$ cat src/rtl/hold_timer_pkg.sv
// -----------------------------------------------------------------------------
// hold_timer_pkg
// Shared types and default constants for the hold timer and its prescaler.
//   state_t          one-hot timer state encoding (T_IDLE, T_RUN, T_DONE)
//   DEF_WIDTH        default counter width in bits
//   DEF_HOLD_CYCLES  default hold interval in counter ticks
//   DEF_PRESC_DIV    default clock cycles per tick when the prescaler is built
// -----------------------------------------------------------------------------
package hold_timer_pkg;

    typedef enum int unsigned {
        T_IDLE = 32'd1,
        T_RUN  = 32'd2,
        T_DONE = 32'd4
    } state_t;

    localparam int unsigned DEF_WIDTH       = 32'd8;
    localparam int unsigned DEF_HOLD_CYCLES = 32'd10;
    localparam int unsigned DEF_PRESC_DIV   = 32'd4;

endpackage

$ cat src/rtl/tick_prescaler.sv
// -----------------------------------------------------------------------------
// tick_prescaler
// Emits a one-cycle TICK once every DIV clocks. CLR restarts the period so the
// first tick after a clear arrives exactly DIV clocks later.
// Ports:
//   CLK      in   clock, rising edge
//   N_RESET  in   asynchronous active-low reset
//   CLR      in   synchronous restart of the division period
//   TICK     out  registered one-cycle tick
// Only instantiated when HOLD_TIMER_PRESCALE_EN is defined.
// -----------------------------------------------------------------------------
module tick_prescaler
    import hold_timer_pkg::*;
#(
    parameter int unsigned DIV = DEF_PRESC_DIV
) (
    input  logic CLK,
    input  logic N_RESET,
    input  logic CLR,
    output logic TICK
);

    localparam int unsigned CW = ($clog2(DIV) > 0) ? $clog2(DIV) : 32'd1;
    localparam logic [CW-1:0] CNT_LAST = CW'(DIV - 32'd1);
    localparam logic [CW-1:0] CNT_ZERO = CW'(32'd0);
    localparam logic [CW-1:0] CNT_ONE  = CW'(32'd1);

    if (DIV < 32'd2) begin : g_bad_div
        $error("tick_prescaler: DIV must be 2 or more");
    end

    logic [CW-1:0] cnt_r;
    logic [CW-1:0] cnt_nxt_s;
    logic          tick_r;

    // Next period count: restart on clear, wrap after the last clock of a period.
    always_comb begin
        cnt_nxt_s = cnt_r;
        if (CLR) begin
            cnt_nxt_s = CNT_ZERO;
        end else if (cnt_r == CNT_LAST) begin
            cnt_nxt_s = CNT_ZERO;
        end else begin
            cnt_nxt_s = cnt_r + CNT_ONE;
        end
    end

    // Period counter and registered tick; the tick is high while the counter
    // sits on its last value so the consumer advances on the following edge.
    always_ff @(posedge CLK or negedge N_RESET) begin
        if (!N_RESET) begin
            cnt_r  <= CNT_ZERO;
            tick_r <= 1'b0;
        end else begin
            cnt_r  <= cnt_nxt_s;
            tick_r <= (cnt_nxt_s == CNT_LAST);
        end
    end

    assign TICK = tick_r;

endmodule

$ cat src/rtl/hold_timer.sv
// -----------------------------------------------------------------------------
// hold_timer
// Hold-interval timer paired with the Moore handshake controller. START from
// the controller launches a count of HOLD_CYCLES ticks; READY then stays high
// until the controller clears the timer with RESET.
// Ports:
//   CLK      in   clock, rising edge
//   N_RESET  in   asynchronous active-low reset
//   RESET    in   synchronous clear (level), overrides START
//   START    in   launch request, accepted only in T_IDLE
//   READY    out  high while the interval has expired (T_DONE)
//   BUSY     out  high while counting (T_RUN)
//   COUNT    out  current tick count
// Build option: HOLD_TIMER_PRESCALE_EN inserts a prescaler so one tick lasts
// PRESC_DIV clocks; without it every clock is a tick.
// -----------------------------------------------------------------------------
module hold_timer
    import hold_timer_pkg::*;
#(
    parameter int unsigned WIDTH       = DEF_WIDTH,
    parameter int unsigned HOLD_CYCLES = DEF_HOLD_CYCLES,
    parameter int unsigned PRESC_DIV   = DEF_PRESC_DIV
) (
    input  logic             CLK,
    input  logic             N_RESET,
    input  logic             RESET,
    input  logic             START,
    output logic             READY,
    output logic             BUSY,
    output logic [WIDTH-1:0] COUNT
);

    localparam logic [WIDTH-1:0] CNT_ZERO = WIDTH'(32'd0);
    localparam logic [WIDTH-1:0] CNT_ONE  = WIDTH'(32'd1);
    localparam logic [WIDTH-1:0] CNT_LAST = WIDTH'(HOLD_CYCLES - 32'd1);
    localparam logic [WIDTH-1:0] CNT_HOLD = WIDTH'(HOLD_CYCLES);

    if ((HOLD_CYCLES < 32'd1) ||
        (64'(HOLD_CYCLES) > ((64'd1 << WIDTH) - 64'd1))) begin : g_bad_hold
        $error("hold_timer: HOLD_CYCLES must lie in 1 .. 2**WIDTH-1");
    end

    if (PRESC_DIV < 32'd2) begin : g_bad_presc
        $error("hold_timer: PRESC_DIV must be 2 or more");
    end

    state_t           state_r;
    state_t           state_nxt_s;
    logic [WIDTH-1:0] count_r;
    logic [WIDTH-1:0] count_nxt_s;
    logic             ready_r;
    logic             busy_r;
    logic             tick_s;

`ifdef HOLD_TIMER_PRESCALE_EN
    logic presc_clr_s;

    // Restart the tick period on a clear and when a launch is accepted, so the
    // first count step lands exactly PRESC_DIV clocks after START.
    always_comb begin
        presc_clr_s = 1'b0;
        if (RESET) begin
            presc_clr_s = 1'b1;
        end else if ((state_r == T_IDLE) && START) begin
            presc_clr_s = 1'b1;
        end else begin
            presc_clr_s = 1'b0;
        end
    end

    tick_prescaler #(
        .DIV     (PRESC_DIV)
    ) u_tick_prescaler (
        .CLK     (CLK),
        .N_RESET (N_RESET),
        .CLR     (presc_clr_s),
        .TICK    (tick_s)
    );
`else
    assign tick_s = 1'b1;
`endif

    // Next-state and next-count decode; RESET wins over everything else and
    // any corrupted state or count falls back to a clean idle.
    always_comb begin
        state_nxt_s = state_r;
        count_nxt_s = count_r;
        if (RESET) begin
            state_nxt_s = T_IDLE;
            count_nxt_s = CNT_ZERO;
        end else begin
            case (state_r)
                T_IDLE: begin
                    count_nxt_s = CNT_ZERO;
                    if (START) begin
                        state_nxt_s = T_RUN;
                    end else begin
                        state_nxt_s = T_IDLE;
                    end
                end
                T_RUN: begin
                    if (!tick_s) begin
                        state_nxt_s = T_RUN;
                        count_nxt_s = count_r;
                    end else if (count_r == CNT_LAST) begin
                        state_nxt_s = T_DONE;
                        count_nxt_s = CNT_HOLD;
                    end else if (count_r < CNT_LAST) begin
                        state_nxt_s = T_RUN;
                        count_nxt_s = count_r + CNT_ONE;
                    end else begin
                        state_nxt_s = T_IDLE;
                        count_nxt_s = CNT_ZERO;
                    end
                end
                T_DONE: begin
                    state_nxt_s = T_DONE;
                    count_nxt_s = CNT_HOLD;
                end
                default: begin
                    state_nxt_s = T_IDLE;
                    count_nxt_s = CNT_ZERO;
                end
            endcase
        end
    end

    // State, count and output flags; flags are decoded from the next state so
    // they change on the same edge as the state they describe.
    always_ff @(posedge CLK or negedge N_RESET) begin
        if (!N_RESET) begin
            state_r <= T_IDLE;
            count_r <= CNT_ZERO;
            ready_r <= 1'b0;
            busy_r  <= 1'b0;
        end else begin
            state_r <= state_nxt_s;
            count_r <= count_nxt_s;
            ready_r <= (state_nxt_s == T_DONE);
            busy_r  <= (state_nxt_s == T_RUN);
        end
    end

    assign READY = ready_r;
    assign BUSY  = busy_r;
    assign COUNT = count_r;

endmodule

$ cat config.mk
export PLATFORM = ihp-sg13g2
export DESIGN_NAME = hold_timer
export DESIGN_NICKNAME = d
export VERILOG_FILES = /design/src/rtl/hold_timer_pkg.sv /design/src/rtl/tick_prescaler.sv /design/src/rtl/hold_timer.sv
export SDC_FILE = /design/constraint.sdc
export NUM_CORES = 1
export LEC_CHECK = 0
export ABC_AREA = 0
export ABC_CLOCK_PERIOD_IN_PS = 900
export BUFFER_PORTS_ARGS = -buffer_cell sg13g2_buf_4
export CAP_MARGIN = 20
export CORE_AREA = 18 18 81 84
export DETAILED_ROUTE_END_ITERATION = 6
export DIE_AREA = 0 0 99 102
export PLACE_DENSITY = 0.41
export RECOVER_POWER = 50
export REMOVE_ABC_BUFFERS = 1
export SLEW_MARGIN = 20
export SYNTH_ARGS = -nofsm -noshare
export SYNTH_HDL_FRONTEND = slang
export SYNTH_HIERARCHICAL = 1
export SYNTH_SLANG_ARGS = --single-unit
$ cat constraint.sdc
create_clock -name CLK -period 0.9 [get_ports CLK]
set_input_delay 0.09 -clock CLK [delete_from_list [all_inputs] [get_ports CLK]]
set_output_delay 0.09 -clock CLK [all_outputs]
set_load 0.01 [all_outputs]
==> flow_summary_export.csv, run 1 <==
group,metric,value,unit
timing,fin_skew,0.002705,ns
power,intPower,0.0005134,W
timing,drv_slew,0,
power,p_per_area,724.5,nW/µm²
floorplanning,initial_core_util,16.61,%
finish,fillers,296,
timing,final-setup-viol-count,0,
clock_network,h-tree-depth,1,
synthesis,syn-cell-area,665.9,µm²
hold_path,holdCritStartpoint,"RESET",
clock_network,post_cts_resized,0,
timing,relSlewSlack,92.02,%
finish,antennaDiodeCount,0,
clock_network,clk_latency,0.15,ns
finish,area_growth,24.52,%
route,dr_wl_metal4,0,µm
route,drt_iter0_drc,20,
critical_path,crit_path_top_delay_cell,"dfrbpq_1",
route,wl,1.201,mm
timing,rsz0062_at_grt,"false",
clock_network,cts_sinks,7,
critical_path,cp_top_family,"flip-flops",
finish,fin_nets,60,
grt,grt_overflow,0,
critical_path,start_kind,"flop",
critical_path,worst-r2r-cell-count,4,
timing,worstMarginPinSlew,0.2001,ns
finish,layout-drive-gt1-share,18.18,%
power,pwr-share-comb,5.5,%
grt,grt_pass1_vias,316,
status,status,"completed",
power,ir_drop,1.899,mV
route,wl_metal2,608,µm
synthesis,syn_inst,42,
route,ant_nets,0,
critical_path,cp_max_fo,7,
route,via_count,301,
floorplanning,rows,17,
power,switching_share,14.51,%
timing,fin_ws,0.1755,ns
route,route.metal3.wl,593,µm
timing,hold_violations,0,
critical_path,path_cells,"dlygate4sd2_1",
power,switching_power,0.00008714,W
route,drt-wirelength-per-cell,21.84,µm
timing,drv_fanout,0,
critical_path,rrSetupSlack,0.20,ns
hold_path,min_to,"state_r[1]$_DFF_PN0_",
placed_design,io_buffer_count,9,
placed_design,place_congestion,0.4543,
critical_path,critPathKind,"flop to primary output",
critical_path,r2r-end,"COUNT[2]$_DFF_PN0_",
grt,grt_max_degree,9,
synthesis,yosysWarnings,3,
hold_path,hp-class,"input pin to flop",
floorplanning,fp.dieW,99,µm
clock_network,clk_path_buf_depth,2,
critical_path,cp_data_arrival_time,0.63,ns
critical_path,r2r-start,"state_r[2]$_DFF_PN0_",
route,via_per_inst,5.473,
flow_run,max_cap_violations,0,
critical_path,crit_cells,1,
route,drt-pass1-iter-count,2,
finish,layout_common_cells,"dfrbpq_1 (7), o21ai_1 (6), buf_4 (6)",
hold_path,hold_depth,4,
clock_network,clk_pin_slew_worst_paths,0.04,ns
synthesis,yosysUniqueCellTypes,17,
power,clock_power_share,22.3,%
critical_path,cpPeakStageDelay,0.24,ns
grt,antenna_found_initial,0,
clock_network,cts_tree,"done",
timing,final.min_clock_period,0.7245,ns
critical_path,crit_path_end_kind,"primary output",
synthesis,syn_area_per_cell,15.85,µm²
finish,layout_commonest_cell,"dfrbpq_1",
grt,grt_pass1_wl,1.980,mm
floorplanning,n_tap_cell,0,
route,drc_errors,0,
critical_path,path_buf_inv,1,
power,p_seq_share,72.2,%
power,p_leak,199.4,nW
floorplanning,ioPinCount,14,
timing,fin_tns_setup,0,ns
critical_path,worst_ep_required_time,0.81,ns
placed_design,hpwl,992.6,µm
floorplanning,die_h,102,µm
timing,max_freq,1.380,GHz
floorplanning,placeableCoreArea,4010,µm²
clock_network,clock-root-buffer,"buf_2",
grt,grt_usage,1.825,%
floorplanning,die-area,10100,µm²
timing,fin_crit_sh,80.50,%
clock_network,cts_buffers,3,
synthesis,synth_seq_area_share,51.50,%
synthesis,ys_seq_elements,7,
placed_design,pre_cts_ws,0.1163,ns
## repair_timing
item,4_1_cts,5_1_grt
setup endpoints to repair,0,1
hold buffers,0,0
setup buffers,0,1
## metal layers
| layer | up-vias | GRT usage [%] | part of all wire, % |
|---|---|---|---|
| Metal3 | 0 | 2.899 | 49 |
| Metal1 | 170 | - | - |
| Metal5 | - | 0 | 0 |
| Metal4 | 0 | 0 | 0 |
| Metal2 | 131 | 4.560 | 51 |
## worst max path at each step
| stage | startpoint | endpoint | slack (ns) |
|---|---|---|---|
| floorplan | state_r[2]$_DFF_PN0_ | COUNT[2]$_DFF_PN0_ | 0.20 |
| global placement | state_r[2]$_DFF_PN0_ | COUNT[3]$_DFF_PN0_ | 0.12 |
| detailed placement | state_r[2]$_DFF_PN0_ | COUNT[3]$_DFF_PN0_ | 0.12 |
| CTS | state_r[2]$_DFF_PN0_ | COUNT[3]$_DFF_PN0_ | 0.09 |
| global route | state_r[2]$_DFF_PN0_ | COUNT[2]$_DFF_PN0_ | 0.09 |
| finish | COUNT[1]$_DFF_PN0_ | COUNT[1] | 0.18 |
## Yosys cell counts (all sizes together)
cell / instances / area share [%]
buf: 4 / 4.4
nor2b: 4 / 5.5
nand2: 2 / 2.2
dfrbpq: 7 / 52
nand2b: 2 / 2.7
a21o: 1 / 1.9
and4: 1 / 2.2
a22oi: 2 / 3.3
tielo: 1 / 1.1
nand3b: 1 / 1.9
nor2: 4 / 4.9
nand3: 2 / 2.7
and2: 1 / 1.4
nor3: 3 / 4.1
xnor2: 1 / 2.2
o21ai: 6 / 8.2
## tightest hold or removal path: stages
cell and delay (ns):
buf_4 0.07, nor2_2 0.04, nand3b_1 0.04, o21ai_1 0.04
## cell type report
type | count | area, µm² | area share, %
clock buffers | 3 | 27.22 | 3.282
clock inverters | 1 | 5.443 | 0.6565
multi-input cells | 30 | 286.7 | 34.57
flip-flops and latches | 7 | 342.9 | 41.36
tie cells | 4 | 29.03 | 3.501
repair buffers | 10 | 137.9 | 16.63
## logic make-up after synthesis
family / after synthesis / share of synthesized area (%)
xor gates and xnor gates: 1 / 2.180
and+or+nand+nor: 20 / 27.52
AOI/OAI and AO/OA: 9 / 13.34
buffers and inverters: 4 / 4.360
DFF: 7 / 51.50
other: 1 / 1.090
## state kept, by name, summed over array words and instances (netlist names)
name	count
COUNT	4
state_r	3
## power by group through the flow
stage	Clock, W	Combinational (W)	Sequential, W
after global placement	0	0.0000344	0.000440
after global routing	0.000152	0.0000368	0.000434
after CTS	0.000139	0.0000339	0.000434
after detailed placement	0	0.0000337	0.000440
after floorplan	0	0.0000149	0.000439
final	0.000134	0.0000328	0.000434
## per-stage QoR
step	hold slack (ns)	total power, W	cell area (µm²)	utilization [%]	std cells
2_1_floorplan	0.1870	0.0004540	658.6	-	41
3_3_place_gp	0.3076	0.0004743	789.3	19.68	50
3_5_place_dp	0.3077	0.0004735	789.3	19.68	50
4_1_cts	0.1538	0.0006068	821.9	20.50	54
5_1_grt	0.1938	0.0006233	829.2	20.68	55
6_report	0.1731	0.0006007	829.2	20.68	55
Power figures use the tool's default switching activity.
==> run 2: changes to the inputs <==
ABC_CLOCK_PERIOD_IN_PS = 800   (was 900)
clock period = 0.8 ns   (was 0.9 ns; I/O delays follow)
==> run 2 against run 1 <==
  * Register-to-register slack got worse by 0.10 ns
  * Sequential cell count unchanged
  * Die area unchanged
  * Utilization increased by 0.090 points
  * Clock power increased by 19%
  * Sequential share of layout area about the same
  * Critical endpoint is now state_r[2]$_DFF_PN0_
  * Critical path depth increased by 3
  * Critical path type is now flop to flop
  * Design area increased by 0.44%
  * Count of clock-buffer cells in the layout unchanged
  * Global-route usage increased by 0.19 points
==> flow_summary_export.csv, run 2 (synthesized netlist as in run 1, its figures left out) <==
group,metric,value,unit
timing,max_freq,1.429,GHz
route,via_per_inst,5.464,
finish,regArea,344.7,µm²
floorplanning,fp.dieW,99,µm
clock_network,h-tree-depth,1,
floorplanning,n_tap_cell,0,
clock_network,clk_latency,0.15,ns
flow_run,max_cap_violations,0,
floorplanning,die-area,10100,µm²
timing,final.min_clock_period,0.6999,ns
grt,antenna_found_initial,0,
clock_network,clk_pin_slew_worst_paths,0.04,ns
route,drt-wirelength-per-cell,24.11,µm
critical_path,crit_path_end_kind,"flop",
hold_path,hp-class,"input pin to flop",
placed_design,io_buffer_count,9,
timing,drv_slew,0,
route,drt_iter0_drc,37,
finish,multiInputGateArea,286.7,µm²
clock_network,clk_path_buf_depth,2,
critical_path,cp_data_arrival_time,0.72,ns
finish,fillers,294,
grt,grt_usage,2.013,%
timing,final-setup-viol-count,0,
route,via_count,306,
clock_network,clock-root-buffer,"buf_2",
grt,grt_max_degree,9,
power,p_leak,200.6,nW
finish,area_growth,25.07,%
timing,hold_violations,0,
critical_path,crit_path_top_delay_cell,"dfrbpq_2",
timing,worstMarginPinSlew,0.2039,ns
grt,grt_pass1_vias,315,
timing,fin_crit_sh,87.49,%
critical_path,path_cells,"nor2_2 -> nand3_1 -> buf_2 -> o21ai_1",
critical_path,start_kind,"flop",
route,ant_nets,0,
critical_path,cpPeakStageDelay,0.20,ns
route,dr.max_layer_used,"Metal4",
floorplanning,ioPinCount,14,
floorplanning,placeableCoreArea,4010,µm²
status,status,"completed",
floorplanning,rows,17,
timing,fin_tns_setup,0,ns
placed_design,place_congestion,0.4564,
power,ir_drop,1.791,mV
finish,layout-drive-gt1-share,23.21,%
clock_network,cts_tree,"done",
grt,grt_pass1_wl,2.116,mm
clock_network,postCtsSetupBuffers,0,
floorplanning,die_h,102,µm
route,wl,1.350,mm
route,drt-pass1-iter-count,4,
timing,drv_fanout,0,
finish,layout_common_cells,"buf_4 (7), dfrbpq_1 (6), o21ai_1 (6)",
route,dr_wl_metal4,4,µm
critical_path,worst_ep_required_time,0.82,ns
clock_network,ctsHoldBuffers,0,
timing,relSlewSlack,91.87,%
clock_network,cts_sinks,7,
floorplanning,initial_core_util,16.61,%
power,p_per_area,822.1,nW/µm²
route,drc_errors,0,
critical_path,path_buf_inv,1,
finish,post-route-util,20.77,%
timing,rsz0062_at_grt,"false",
clock_network,cts_buffers,3,
route,wl_metal2,785,µm
timing,fin_skew,0.006453,ns
finish,layout_commonest_cell,"buf_4",
finish,largest_reg_flops,4,
critical_path,cp_max_fo,6,
finish,antennaDiodeCount,0,
route,route.metal3.wl,561,µm
grt,grt_overflow,0,
placed_design,hpwl,1.077,mm
finish,fin_nets,61,
critical_path,critPathKind,"flop to flop",
critical_path,cp_top_family,"flip-flops",
[run 2: cell types whose count changed in the layout (fill, tap and decap cells not counted), sizes merged]
cell         previous run  this run
dlygate4sd1             0         1
buf                    10        13
dlygate4sd2             3         0
[run 2: where the power goes]
part,total (W),internal [W],switching (W)
Sequential,0.000488,0.000482,0.00000597
Combinational,0.0000370,0.0000175,0.0000195
Clock,0.000160,0.0000777,0.0000819
[run 2: final cells by class]
type	instances	share of cell area, %
timing repair buffer	11	16.78
clock inverter	1	0.6536
tie	4	3.486
clock buffer	3	3.268
sequential	7	41.39
multi-input combinational	30	34.42
[run 2: repair_timing]
action / in CTS / in global routing
gates resized for setup: 0 / 1
endpoints found under the hold margin: 0 / 0
endpoints found under the setup margin: 0 / 5
[run 2: through the flow]
stage / power (W) / setup WS (ns) / instances / instance area, µm² / hold slack (ns)
after floorplan: 0.0005108 / 0.09676 / 41 / 658.6 / 0.1770
after global placement: 0.0005354 / 0.05758 / 52 / 805.6 / 0.3008
after global routing: 0.0007141 / 0.006060 / 56 / 832.8 / 0.1636
after detailed placement: 0.0005342 / 0.09380 / 52 / 805.6 / 0.2980
final: 0.0006847 / 0.1001 / 56 / 832.8 / 0.1671
after CTS: 0.0006929 / 0.04614 / 56 / 838.3 / 0.1341
[run 2: worst min-delay path, cell delays in order]
cell and delay (ns):
buf_4 0.07, nor2_2 0.04, nand3b_1 0.05, o21ai_1 0.04
[run 2: routing by layer]
metal / up-vias / GRT usage [%]
Metal1: 171 / -
Metal2: 133 / 5.501
Metal4: 0 / 0
Metal3: 2 / 2.824
Metal5: - / 0
[run 2: path summary, 6_finish.rpt]
| check | from | end | slack, ns | cells after the start |
|---|---|---|---|---|
| max | state_r[2]$_DFF_PN0_ | state_r[2]$_DFF_PN0_ | 0.10 | 4 |
| min | RESET | state_r[1]$_DFF_PN0_ | 0.17 | 4 |
| max reg2reg | state_r[2]$_DFF_PN0_ | state_r[2]$_DFF_PN0_ | 0.10 | 4 |
| min reg2reg | state_r[2]$_DFF_PN0_ | state_r[1]$_DFF_PN0_ | 0.38 | 3 |
| max in group asynchronous | N_RESET | state_r[2]$_DFF_PN0_ | 0.52 | 1 |
| min in group asynchronous | N_RESET | state_r[0]$_DFF_PN1_ | 0.26 | 1 |
==> run 3: changes to the inputs <==
MAX_ROUTING_LAYER = Metal4   (was not set)
==> run 3 against run 2 <==
  * Worst setup slack improved by 0.00076 ns
  * Clock skew fell by 0.00051 ns
  * Global-route usage increased by 0.75 points
  * Critical endpoint unchanged
  * Largest cell class unchanged
==> flow_summary_export.csv, run 3 (synthesized netlist as in run 1, its figures left out) <==
group,metric,value,unit
status,status,"completed",
critical_path,cp_max_fo,6,
critical_path,path_cells,"nor2_2 -> nand3_1 -> buf_2 -> o21ai_1",
placed_design,pre_cts_ws,0.09380,ns
clock_network,clk_path_buf_depth,2,
critical_path,critPathKind,"flop to flop",
timing,fin_skew,0.005945,ns
finish,layout_commonest_cell,"buf_4",
floorplanning,n_tap_cell,0,
finish,area_growth,25.07,%
timing,hold_violations,0,
clock_network,clk_latency,0.15,ns
critical_path,r2r-end,"state_r[2]$_DFF_PN0_",
grt,grt_usage,2.765,%
hold_path,min_to,"state_r[1]$_DFF_PN0_",
critical_path,crit_cells,4,
clock_network,ctsHoldBuffers,0,
power,p_per_area,821.4,nW/µm²
power,intPower,0.0005771,W
critical_path,path_buf_inv,1,
placed_design,io_buffer_count,9,
power,ir_drop,1.791,mV
critical_path,cpPeakStageDelay,0.20,ns
route,drt_iter0_drc,20,
finish,multiInputGateArea,286.7,µm²
floorplanning,die-area,10100,µm²
finish,layout-drive-gt1-share,23.21,%
floorplanning,ioPinCount,14,
critical_path,crit_path_top_delay_cell,"dfrbpq_2",
critical_path,worst-r2r-cell-count,4,
clock_network,cts_sinks,7,
critical_path,crit_path_end_kind,"flop",
power,switching_share,15.61,%
critical_path,cp_data_arrival_time,0.72,ns
floorplanning,fp.dieW,99,µm
finish,antennaDiodeCount,0,
clock_network,clock-root-buffer,"buf_2",
clock_network,cts_tree,"done",
route,route.metal3.wl,561,µm
timing,max_freq,1.430,GHz
finish,layout_common_cells,"buf_4 (7), dfrbpq_1 (6), o21ai_1 (6)",
grt,grt_pass1_wl,2.116,mm
timing,drv_fanout,0,
power,p_leak,200.6,nW
placed_design,hpwl,1.077,mm
clock_network,cts_buffers,3,
hold_path,hp-class,"input pin to flop",
timing,fin_tns_setup,0,ns
power,p_seq_share,71.3,%
timing,final.min_clock_period,0.6992,ns
floorplanning,placeableCoreArea,4010,µm²
route,wl_metal2,780,µm
floorplanning,die_h,102,µm
timing,drv_slew,0,
route,drc_errors,0,
route,ant_nets,0,
critical_path,worst_ep_required_time,0.82,ns
placed_design,place_congestion,0.5611,
timing,relSlewSlack,91.87,%
grt,antenna_found_initial,0,
power,power,0.0006841,W
hold_path,hold_depth,4,
timing,worstMarginPinSlew,0.2039,ns
critical_path,rrSetupSlack,0.10,ns
grt,grt_overflow,0,
timing,rsz0062_at_grt,"false",
floorplanning,initial_core_util,16.61,%
power,pwr-share-comb,5.4,%
critical_path,cp_top_family,"flip-flops",
finish,fin_nets,61,
finish,regArea,344.7,µm²
floorplanning,rows,17,
timing,fin_ws,0.1008,ns
route,dr_wl_metal4,0,µm
grt,grt_pass1_vias,318,
finish,largest_reg_flops,4,
timing,fin_crit_sh,87.40,%
hold_path,holdCritStartpoint,"RESET",
critical_path,start_kind,"flop",
clock_network,clk_pin_slew_worst_paths,0.04,ns
critical_path,r2r-start,"state_r[2]$_DFF_PN0_",
grt,grt_max_degree,9,
power,switching_power,0.0001068,W
finish,fillers,294,
flow_run,max_cap_violations,0,
route,drt-pass1-iter-count,2,
route,wl,1.342,mm
route,via_per_inst,5.464,
timing,final-setup-viol-count,0,
route,drt-wirelength-per-cell,23.96,µm
route,via_count,306,
power,clock_power_share,23.3,%
clock_network,h-tree-depth,1,
run 3: cell counts in the layout (fill, tap and decap cells not counted):
No cell type changed its count.
run 3: worst max-delay path by stage:
stage                               from                    to  slack [ns]
global placement    state_r[2]$_DFF_PN0_    COUNT[1]$_DFF_PN0_        0.06
finish              state_r[2]$_DFF_PN0_  state_r[2]$_DFF_PN0_        0.10
CTS                 state_r[2]$_DFF_PN0_  state_r[2]$_DFF_PN0_        0.05
global route        state_r[2]$_DFF_PN0_  state_r[2]$_DFF_PN0_       0.006
floorplan           state_r[2]$_DFF_PN0_    COUNT[2]$_DFF_PN0_         0.1
detailed placement  state_r[2]$_DFF_PN0_    COUNT[2]$_DFF_PN0_        0.09
run 3: timing repair:
action,in CTS,in global routing
setup buffers,0,0
resized for setup,0,1
endpoints found under the setup margin,0,5
run 3: final cells by class:
class                      instances  share of cell area [%]
clock buffer                       3                   3.268
clock inverter                     1                  0.6536
multi-input combinational         30                   34.42
sequential                         7                   41.39
tie                                4                   3.486
timing repair buffer              11                   16.78
run 3: through the flow:
| step | std cells | utilization, % | area [µm²] | hold slack, ns |
|---|---|---|---|---|
| 4_1_cts | 56 | 20.91 | 838.3 | 0.1341 |
| 3_5_place_dp | 52 | 20.09 | 805.6 | 0.2980 |
| 2_1_floorplan | 41 | - | 658.6 | 0.1770 |
| 3_3_place_gp | 52 | 20.09 | 805.6 | 0.3008 |
| 6_report | 56 | 20.77 | 832.8 | 0.1649 |
| 5_1_grt | 56 | 20.77 | 832.8 | 0.1636 |
run 3: routing by layer:
metal | vias up | share of wire, % | track usage (%)
Metal4 | 0 | 0 | 0
Metal5 | - | 0 | -
Metal2 | 135 | 58 | 5.454
Metal3 | 0 | 42 | 2.824
Metal1 | 171 | - | -
run 3: tightest hold or removal path: stages:
cell      delay, ns
buf_4          0.07
nor2_2         0.04
nand3b_1       0.05
o21ai_1        0.04
run 3: power groups by stage:
stage / clock, W / sequential (W) / combinational [W]
2_1_floorplan: 0 / 0.000494 / 0.0000167
3_3_place_gp: 0 / 0.000495 / 0.0000402
3_5_place_dp: 0 / 0.000495 / 0.0000394
4_1_cts: 0.000165 / 0.000488 / 0.0000397
5_1_grt: 0.000185 / 0.000488 / 0.0000408
6_report: 0.000159 / 0.000488 / 0.0000369
